[config.mk]
export PLATFORM = ihp-sg13g2
export DESIGN_NAME = flash_read_arbiter
export DESIGN_NICKNAME = d
export VERILOG_FILES = /design/src/rtl/flash_read_arbiter.sv
export SDC_FILE = /design/constraint.sdc
export NUM_CORES = 1
export LEC_CHECK = 0
export BUFFER_PORTS_ARGS = -buffer_cell sg13g2_buf_4
export CAP_MARGIN = 20
export CORE_ASPECT_RATIO = 0.8
export CORE_MARGIN = 17
export CORE_UTILIZATION = 30
export CTS_CLUSTER_DIAMETER = 50
export DETAILED_ROUTE_END_ITERATION = 12
export GPL_ROUTABILITY_DRIVEN = 0
export HOLD_SLACK_MARGIN = 0.06
export PLACE_DENSITY_LB_ADDON = 0.25
export SYNTH_ARGS = -nofsm -noshare
export SYNTH_HDL_FRONTEND = slang
export SYNTH_SLANG_ARGS = --single-unit
[constraint.sdc]
create_clock -name CLK -period 2 [get_ports CLK]
set_input_delay 0.1 -clock CLK [delete_from_list [all_inputs] [get_ports CLK]]
set_output_delay 0.1 -clock CLK [all_outputs]
set_load 0.02 [all_outputs]
[src/rtl/flash_read_arbiter.sv]
// Two-port round-robin arbiter for a single NOR flash read port.
// Ports: CLK/RST; REQ/ADDR/ACK/RDATA per requester; BUSY; flash pins.
module flash_read_arbiter #(
  parameter int WAIT_CYCLES = 11
) (
  input  logic        CLK,
  input  logic        RST,
  input  logic        REQ_A,
  input  logic [22:0] ADDR_A,
  output logic        ACK_A,
  output logic [15:0] RDATA_A,
  input  logic        REQ_B,
  input  logic [22:0] ADDR_B,
  output logic        ACK_B,
  output logic [15:0] RDATA_B,
  output logic        BUSY,
  input  logic [15:0] DATA,
  output logic [22:0] ADDR,
  output logic        CE,
  output logic        OE,
  output logic        WE,
  output logic        RP,
  output logic        MTCE
);

  typedef enum logic [1:0] {
    IDLE,
    ACCESS,
    RECOVER
  } state_t;

  localparam logic [7:0] LAST = 8'(WAIT_CYCLES - 1);

  state_t     state;
  state_t     state_nx;
  logic [7:0] cnt;
  logic       win_b;
  logic       last_b;
  logic       grant;
  logic       grant_b;
  logic       done;

  always_comb begin
    state_nx = state;
    grant    = 1'b0;
    grant_b  = 1'b0;
    done     = 1'b0;
    unique case (state)
      IDLE: begin
        if (REQ_A || REQ_B) begin
          grant    = 1'b1;
          // on a tie, B only wins if A was granted last
          grant_b  = REQ_B && (!REQ_A || !last_b);
          state_nx = ACCESS;
        end
      end
      ACCESS: begin
        if (cnt == LAST) begin
          done     = 1'b1;
          state_nx = RECOVER;
        end
      end
      RECOVER: state_nx = IDLE;
      default: state_nx = IDLE;
    endcase
  end

  always_ff @(posedge CLK) begin
    if (RST) begin
      state   <= IDLE;
      cnt     <= 8'd0;
      win_b   <= 1'b0;
      last_b  <= 1'b1;
      ADDR    <= 23'd0;
      ACK_A   <= 1'b0;
      ACK_B   <= 1'b0;
      RDATA_A <= 16'h0000;
      RDATA_B <= 16'h0000;
    end else begin
      state <= state_nx;
      ACK_A <= done && !win_b;
      ACK_B <= done && win_b;
      if (grant) begin
        ADDR  <= grant_b ? ADDR_B : ADDR_A;
        win_b <= grant_b;
        cnt   <= 8'd0;
      end else if (state == ACCESS) begin
        cnt <= cnt + 8'd1;
      end
      if (done) begin
        last_b <= win_b;
        if (win_b) RDATA_B <= DATA;
        else       RDATA_A <= DATA;
      end
    end
  end

  // flash is selected only while an access is running
  assign CE   = (state != ACCESS);
  assign OE   = (state != ACCESS);
  assign BUSY = (state != IDLE);
  assign WE   = 1'b1;
  assign RP   = 1'b1;
  assign MTCE = 1'b1;

endmodule

* Word level (Yosys, flattened, before mapping)
Cells that the tools add are included.
** Word-level totals
- Register bits :: 69
- Bits of input ports :: 66
- Output and inout port bits :: 63
- Word-level logic and storage cells :: 40
** Operators by class
- Add/subtract/negate cells :: 1
- Eq/ne operators :: 5
- Muxes and demuxes :: 10
- Bitwise logic cells :: 1
- Reduce and logical (&&, ||, !) cells :: 14
** Operators by type and width (number)
- $mux W23 :: 1
- $add A8 B1 Y8 const B :: 1
- $eq A8 B4 Y1 const B :: 1
- $mux W1 :: 6
- $reduce_and A2 Y1 :: 3
- $mux W2 :: 2
- $ne A2 B2 Y1 const B :: 2
- $pmux W2 S2 :: 1
- $logic_and A1 B1 Y1 :: 3
- $logic_not A1 Y1 :: 3
- $eq A2 B1 Y1 const B :: 1
- $logic_not A2 Y1 :: 1
- $logic_or A1 B1 Y1 :: 2
- $ne A2 B1 Y1 const B :: 1
- $reduce_bool A2 Y1 :: 1
- $reduce_or A2 Y1 :: 1
- $not A1 Y1 :: 1

* Longest topological paths before layout
Gate-level depths: netlist of run 1.
- Word-level depth :: 6
- Depth in mapped cells :: 8
- Mapped depth without buffers :: 5

* Worst setup path after synthesis of run 1
No wires, ideal clock.
- Path type :: register -> register
- From :: register state[0]
- To :: register RDATA_B[10]
- Setup time :: 116 ps
- Arrival :: 1111 ps
- Required time :: 1884 ps
- Setup slack :: 772 ps
- Cell stages (with the launch flop) :: 8
- Buffers on the path :: 2
- Period minus slack after synthesis :: 1228 ps
- Cells stage by stage :: dfrbpq_1 -> nor2b_2 -> inv_4 -> or4_1 -> buf_4 -> nor3_2 -> buf_8 -> a21o_1
** Between the ends
- Word-level cells in the longest chain between the ends :: 3
** RTL lines
- start, declared :: RTL line 34 : state_t state;
- start signal, assigned :: RTL line 80 : state <= state_nx;
- $eq A2 B1 Y1 :: RTL line 48 : unique case (state)
- $mux W1 :: RTL line 48
- $reduce_and A2 Y1 (no line)
- end signal, assigned :: RTL line 78 : RDATA_B <= 16'h0000;
- end signal, assigned :: RTL line 92 : if (win_b) RDATA_B <= DATA;
- end, declared :: RTL line 15 : output logic [15:0] RDATA_B,
No other way between the ends.
A chain may end at the register's enable or synchronous reset.

* Final worst setup path of run 1
- From :: register cnt[2]
- To :: register RDATA_A[13]
** Between the ends
- Word-level cells in the longest chain between the ends :: 4
** RTL lines
- start, declared :: RTL line 36 : logic [7:0] cnt;
- start signal, assigned :: RTL line 88 : cnt <= cnt + 8'd1;
- $eq A8 B4 Y1 :: RTL line 58 : if (cnt == LAST) begin
- $mux W1 :: RTL line 58
- $mux W1 :: RTL line 48
- $reduce_and A2 Y1 (no line)
- end signal, assigned :: RTL line 77 : RDATA_A <= 16'h0000;
- end signal, assigned :: RTL line 93 : else RDATA_A <= DATA;
- end, declared :: RTL line 11 : output logic [15:0] RDATA_A,
No other way between the ends.

==> run metrics, run 1 <==
Initial Util=0.311; root buffer cell=buf_8; startpoint types=flip-flop; status=complete, but fails checks; XOR/XNOR share of the synthesized area=0.0173; post-synthesis cell count=346; vias in the first global route=3484; Worst-path clk slew=30 ps; largest family of logic cells by synthesized area=simple AND/OR/NAND/NOR gates; setup TNS=0 ps; fillers=1066; share of cells above drive strength 1=0.237; failing checks=max-fanout violations; first-pass GRT wire length=23400 um; Die H=159 um; Die X-Extent=between 150 and 200 um; initial antenna violation count=0; post-synthesis mux area share=0; iteration-0 DRC count of the detailed router=80; Ys Warns=1; largest net degree at the start of global routing=17; Post-DP HPWL=11200 um; number of CTS-inserted buffers=17; Resized cells post-CTS=0; routed via count=between 3000 and 4000; top cells by count, synth=dfrbpq_1 (69), nor2_1 (59), nor3_1 (42); Slew HR=0.901; Worst Max-Slew Pin Slew=248 ps; final cell area excluding filler cells=9970 um^2; Metal3 routed WL=6640 um; Mean Syn Cell Area=17.0 um^2; hold slack final=approximately 70 ps; top cell type's share of synthesized area=0.575; DRT Pass-1 Iters=4; Synth area leaders=dfrbpq_1 (58%), nor2_1 (7.3%), nor3_1 (6.5%), nor4_1 (4.8%), a21o_1 (3.5%); DR WL/cell=23.2 um; period utilization=0.880; Die ar.=30300 um^2; Clock Latency Late Sink=290 ps; Metal4 wire length=between 100 and 150 um; # diodes=0; vias per cell=4.87; Period minus WS final=approximately 1800 ps; complex-gate fraction of the synthesized area=0.0731; Final Setup Violations=0; commonest register cell after synthesis=dfrbpq_1; # IOs=roughly 130; #FFs+latches synth=69; clock sink total=approximately 70; final clock skew=4.20 ps; max-cap violation count=0; critical path class=reg2reg; grt ovf=0; Final Max Slew Viols=0; Max clock buf depth=2; Leak=0.640 uW; fraction of the mapped netlist area in simple logic gates=0.255; PortBufs=125; CP Data Required Time=2170 ps; fmax=0.568 GHz; Arrival @ worst endpoint=1930 ps; Top Metal Used=Metal4; Max VDD drop=15.8 mV; Seq/Total Area, Yosys=0.575; unrepaired setup endpoints after global routing=false; drt drc=0; GRT Overall Usage=0.0678; Worst Path Max Fanout=8; area grow syn2layout=69.7%; Area after DPL=8180 um^2; well tap count=0; worst hold-check path type=in2reg; H-tree depth=4; most frequent cell after synthesis=dfrbpq_1; count of cell types in the netlist=32; Final #Nets=690; Syn Std Cell Area=5880 um^2; Core Rows=32; antenna-violating nets left=0; max-fanout violation count=1; Routed WL=approximately 15000 um; Metal2 wire length=7960 um; CP endpoint kind=flip-flop; core area=18900 um^2; Hold Violations, Final=0; cell taking the most area after synthesis=dfrbpq_1; power density cells=406 nW/um^2; CTS tree=done
[cells by family (layout without fill, tap and decap cells)]
logic type,after synthesis,count (layout)
XOR/XNOR,7,7
flip-flops,69,69
AND/OR/NAND/NOR,165,165
buffers and inverters,66,282
AO/OA/AOI/OAI,38,38
other,1,72
[metrics by stage]
| stage | setup WS [ps] | instances | total power [uW] | util |
|---|---|---|---|---|
| 2_1_floorplan | 772 | 417 | 2100 | - |
| 5_1_grt | 105 | 633 | 4180 | 0.528 |
| 3_5_place_dp | 636 | 545 | 2270 | 0.434 |
| 4_1_cts | 235 | 633 | 4080 | 0.528 |
| 3_3_place_gp | 681 | 545 | 2260 | 0.434 |
| 6_report | 240 | 633 | 4050 | 0.528 |
[per-layer routing]
metal	up-vias	track usage
Metal1	1706	-
Metal2	1350	0.165
Metal3	26	0.112
Metal4	0	0
Metal5	-	0
[layout by cell type (no fill, tap or decap), types with 3 or more instances in the layout]
cell           instances
a21o_1                16
a21oi_1                3
a22oi_1               15
buf_1                 31
buf_16                16
buf_4                125
dfrbpq_1              69
dlygate4sd3_1         60
inv_1                 48
nand2_1                4
nand2b_1              17
nor2_1                59
nor3_1                42
nor4_1                26
o21ai_1                4
tiehi                 72
xnor2_1                5
[registers in the layout, summed over array words and instances, names as in the netlist]
register	flops
win_b	1
ADDR	23
last_b	1
cnt	8
state	2
RDATA_B	16
RDATA_A	16
ACK_A	1
ACK_B	1
[final cells by class]
class,instances,area [um^2],area share
clock buffer,17,749,0.0751
sequential,69,3380,0.339
clock inverter,11,59.9,0.00600
multi-input combinational,210,2030,0.203
tie,72,523,0.0524
timing repair buffer,216,3020,0.303
inverter,38,212,0.0213
[report_power, final]
part,switching (uW),internal (uW)
Clock,496,1210
Combinational,168,231
Sequential,18.9,1930
Total,683,3370
[critical path: stages (launching register included)]
cell and delay [ps]:
dfrbpq_1 210, or4_1 270, or4_1 260, nor2_2 180, buf_1 210, a22oi_1 110, dlygate4sd3_1 400
[final timing paths]
path	to	depth (start not counted)	from	slack [ps]
max	RDATA_A[13]$_SDFFE_PP0P_	6	cnt[2]$_SDFFE_PP0P_	240
min	ADDR[16]$_SDFFE_PP0P_	3	ADDR_A[16]	70
max reg2reg	RDATA_A[13]$_SDFFE_PP0P_	6	cnt[2]$_SDFFE_PP0P_	240
min reg2reg	last_b$_SDFFE_PP1P_	2	last_b$_SDFFE_PP1P_	300
[repair_timing]
action / 4_1_cts / 5_1_grt
setup buffers: 0 / 0
endpoints found under the hold margin: 55 / 0
hold buffers: 60 / 0
(Power assumes the default switching activity.)
==> inputs of run 2 (changes only) <==
==> constraint.sdc (replaced) <==
create_clock -name CLK -period 2 [get_ports CLK]
set_input_delay 0.2 -clock CLK [delete_from_list [all_inputs] [get_ports CLK]]
set_output_delay 0.2 -clock CLK [all_outputs]
set_load 0.02 [all_outputs]
==> run 2 against run 1 <==
  * The run still ends with max-fanout violations unresolved
  * Clock skew up 0.78 ps
  * Setup slack better by 370 ps
  * Critical path type unchanged
  * Non-clock buffer count down 61
  * Fmax up 27%
  * Global-route usage down 0.64 points
  * First-iteration DRC count up 10%
  * Final cell count down 9.6%
==> run metrics, run 2 (synthesized netlist as in run 1, its figures left out) <==
status=complete, but fails checks; failing checks=max-fanout violations; core area=18900 um^2 (unchanged); Worst Max-Slew Pin Slew=239 ps (-8.83 ps); Core Rows=32 (unchanged); Metal3 routed WL=6710 um (+1.1%); sequential group share of total power=0.490 (+0.010); Place WS=633 ps (-3.15 ps); final clock skew=4.98 ps (+0.784 ps); number of CTS-inserted buffers=17 (unchanged); Seq. cell area=3380 um^2 (unchanged); well tap count=0 (unchanged); max-cap violation count=0 (unchanged); Worst-path clk slew=30 ps (about the same); largest registers=ADDR x23, RDATA_A x16, RDATA_B x16; power density cells=441 nW/um^2 (+8.6%); fmax=0.719 GHz (+27%); DRT Pass-1 Iters=4 (unchanged); critical path class=reg2reg; vias in the first global route=3117 (-11%); vias per cell=5.07 (+4.1%); CP Buf/Inv Count=1 (-1); max-fanout violation count=1 (unchanged); first-pass GRT wire length=21000 um (-10%); PortBufs=125 (unchanged); iteration-0 DRC count of the detailed router=88 (+10%); clock power share=0.433 (+0.012); # IOs=129 (unchanged); Slew HR=0.905 (+0.00352); CP Data Required Time=2160 ps (about the same); CP Cell Sequence=or4_1, or4_1, nor2_2, buf_1, a22oi_1; # diodes=0 (unchanged); grt ovf=0 (unchanged); Logic pwr share=0.077 (-0.021); final core utilization=0.476 (-0.0523); CTS tree=done; Worst Path Max Fanout=8 (unchanged); Final Setup Violations=0 (unchanged); Metal4 wire length=112 um (+2.8%); Period minus WS final=1390 ps (-369 ps); Net Sw Power=676 uW (-1.1%); area of the multi-input gates=2030 um^2 (unchanged); Arrival @ worst endpoint=1550 ps (-380 ps); Initial Util=0.311 (unchanged); GRT Overall Usage=0.0614 (-0.00640); period utilization=0.695 (-0.185); hold path start=DATA[14]; Switching Fraction=0.170 (+0.00179); area grow syn2layout=52.9%; final worst slack=610 ps (+369 ps); slowest CP cell=or4_1; Max VDD drop=13.1 mV (-17%); Die H=159 um (unchanged); most frequent cells in the layout=buf_4 (125), tiehi (72), dfrbpq_1 (69), nor2_1 (59), inv_1 (48); Top Metal Used=Metal4; fillers=1114 (+4.5%); routed via count=2900 (-5.9%); Largest register FFs=23 (unchanged); Die ar.=30300 um^2 (unchanged); commonest non-fill, non-tap cell in the layout=buf_4; clock sink total=69 (unchanged); Post-DP HPWL=11000 um (-1.7%); Die X-Extent=190 um (unchanged); max incr delay on CP=270 ps (-130 ps); Top reg by flops=ADDR; largest net degree at the start of global routing=17 (unchanged); Routed WL=13600 um (-7.2%); Critical R2R Launch=cnt[2]$_SDFFE_PP0P_; CP Launch Point=cnt[2]$_SDFFE_PP0P_; Post-CTS Hold Buffers=0 (-100%); initial antenna violation count=0 (unchanged); root buffer cell=buf_8; Crit path max-delay family=simple AND/OR/NAND/NOR gates; Post-CTS Setup Bufs=0 (unchanged); Resized cells post-CTS=0 (unchanged); share of cells above drive strength 1=0.262 (+0.0253); drt drc=0 (unchanged); Final #Nets=629 (-8.8%); Final Max Slew Viols=0 (unchanged); DR WL/cell=23.9 um (+2.7%); Top cell by count, worst path=or4_1; H-tree depth=4 (unchanged); worst hold-check path type=in2reg; unrepaired setup endpoints after global routing=false; antenna-violating nets left=0 (unchanged); Max clock buf depth=2 (unchanged); startpoint types=flip-flop; Clock Latency Late Sink=290 ps (about the same); Pint=3290 uW (-2.3%); Leak=0.681 uW (+6.5%); CP endpoint kind=flip-flop; Metal2 wire length=6820 um (-14%); Hold Violations, Final=0 (unchanged); setup TNS=0 ps (unchanged)
-- run 2: cell types whose count changed in the layout (fill, tap and decap cells not counted) --
cell	previous run	this run
buf_1	31	30
dlygate4sd3_1	60	0
-- run 2: path summary, 6_finish.rpt --
path | to | slack (ps) | cells past startpoint
worst min register to register | last_b$_SDFFE_PP1P_ | 300 | 2
worst max-delay path | RDATA_A[7]$_SDFFE_PP0P_ | 610 | 5
worst max register to register | RDATA_A[7]$_SDFFE_PP0P_ | 610 | 5
worst min-delay path | RDATA_A[14]$_SDFFE_PP0P_ | 80 | 3
-- run 2: per-layer routing --
layer / global-route usage / vias to the layer above
Metal5: 0 / -
Metal4: 0 / 0
Metal3: 0.108 / 19
Metal2: 0.141 / 1287
Metal1: - / 1594
-- run 2: stage by stage --
stage | total power, uW | cell area, um^2 | cells | hold slack, ps
after floorplan | 2100 | 6390 | 417 | 278
after global placement | 2260 | 8180 | 544 | 296
after detailed placement | 2270 | 8180 | 544 | 297
after CTS | 4000 | 8980 | 572 | 69.3
after global routing | 4110 | 8980 | 572 | 76.0
final | 3960 | 8980 | 572 | 77.9
-- run 2: power by group through the flow --
stage	clock (uW)	combinational, uW	sequential [uW]
final	1720	304	1940
after floorplan	0	115	1980
after CTS	1750	306	1940
after global routing	1830	333	1950
after global placement	0	304	1960
after detailed placement	0	305	1960
-- run 2: worst reg2reg max path, stage by stage, from the launching register on --
cell	delay, ps
dfrbpq_1	220
or4_1	270
or4_1	260
nor2_2	190
buf_1	210
a22oi_1	110
-- run 2: area by class of cell --
type,count,share of cell area
Sequential cell,69,0.376
Timing Repair Buffer,155,0.226
Multi-Input combinational cell,210,0.226
Clock buffer,17,0.0834
Tie cell,72,0.0582
Inverter,38,0.0236
Clock inverter,11,0.00666
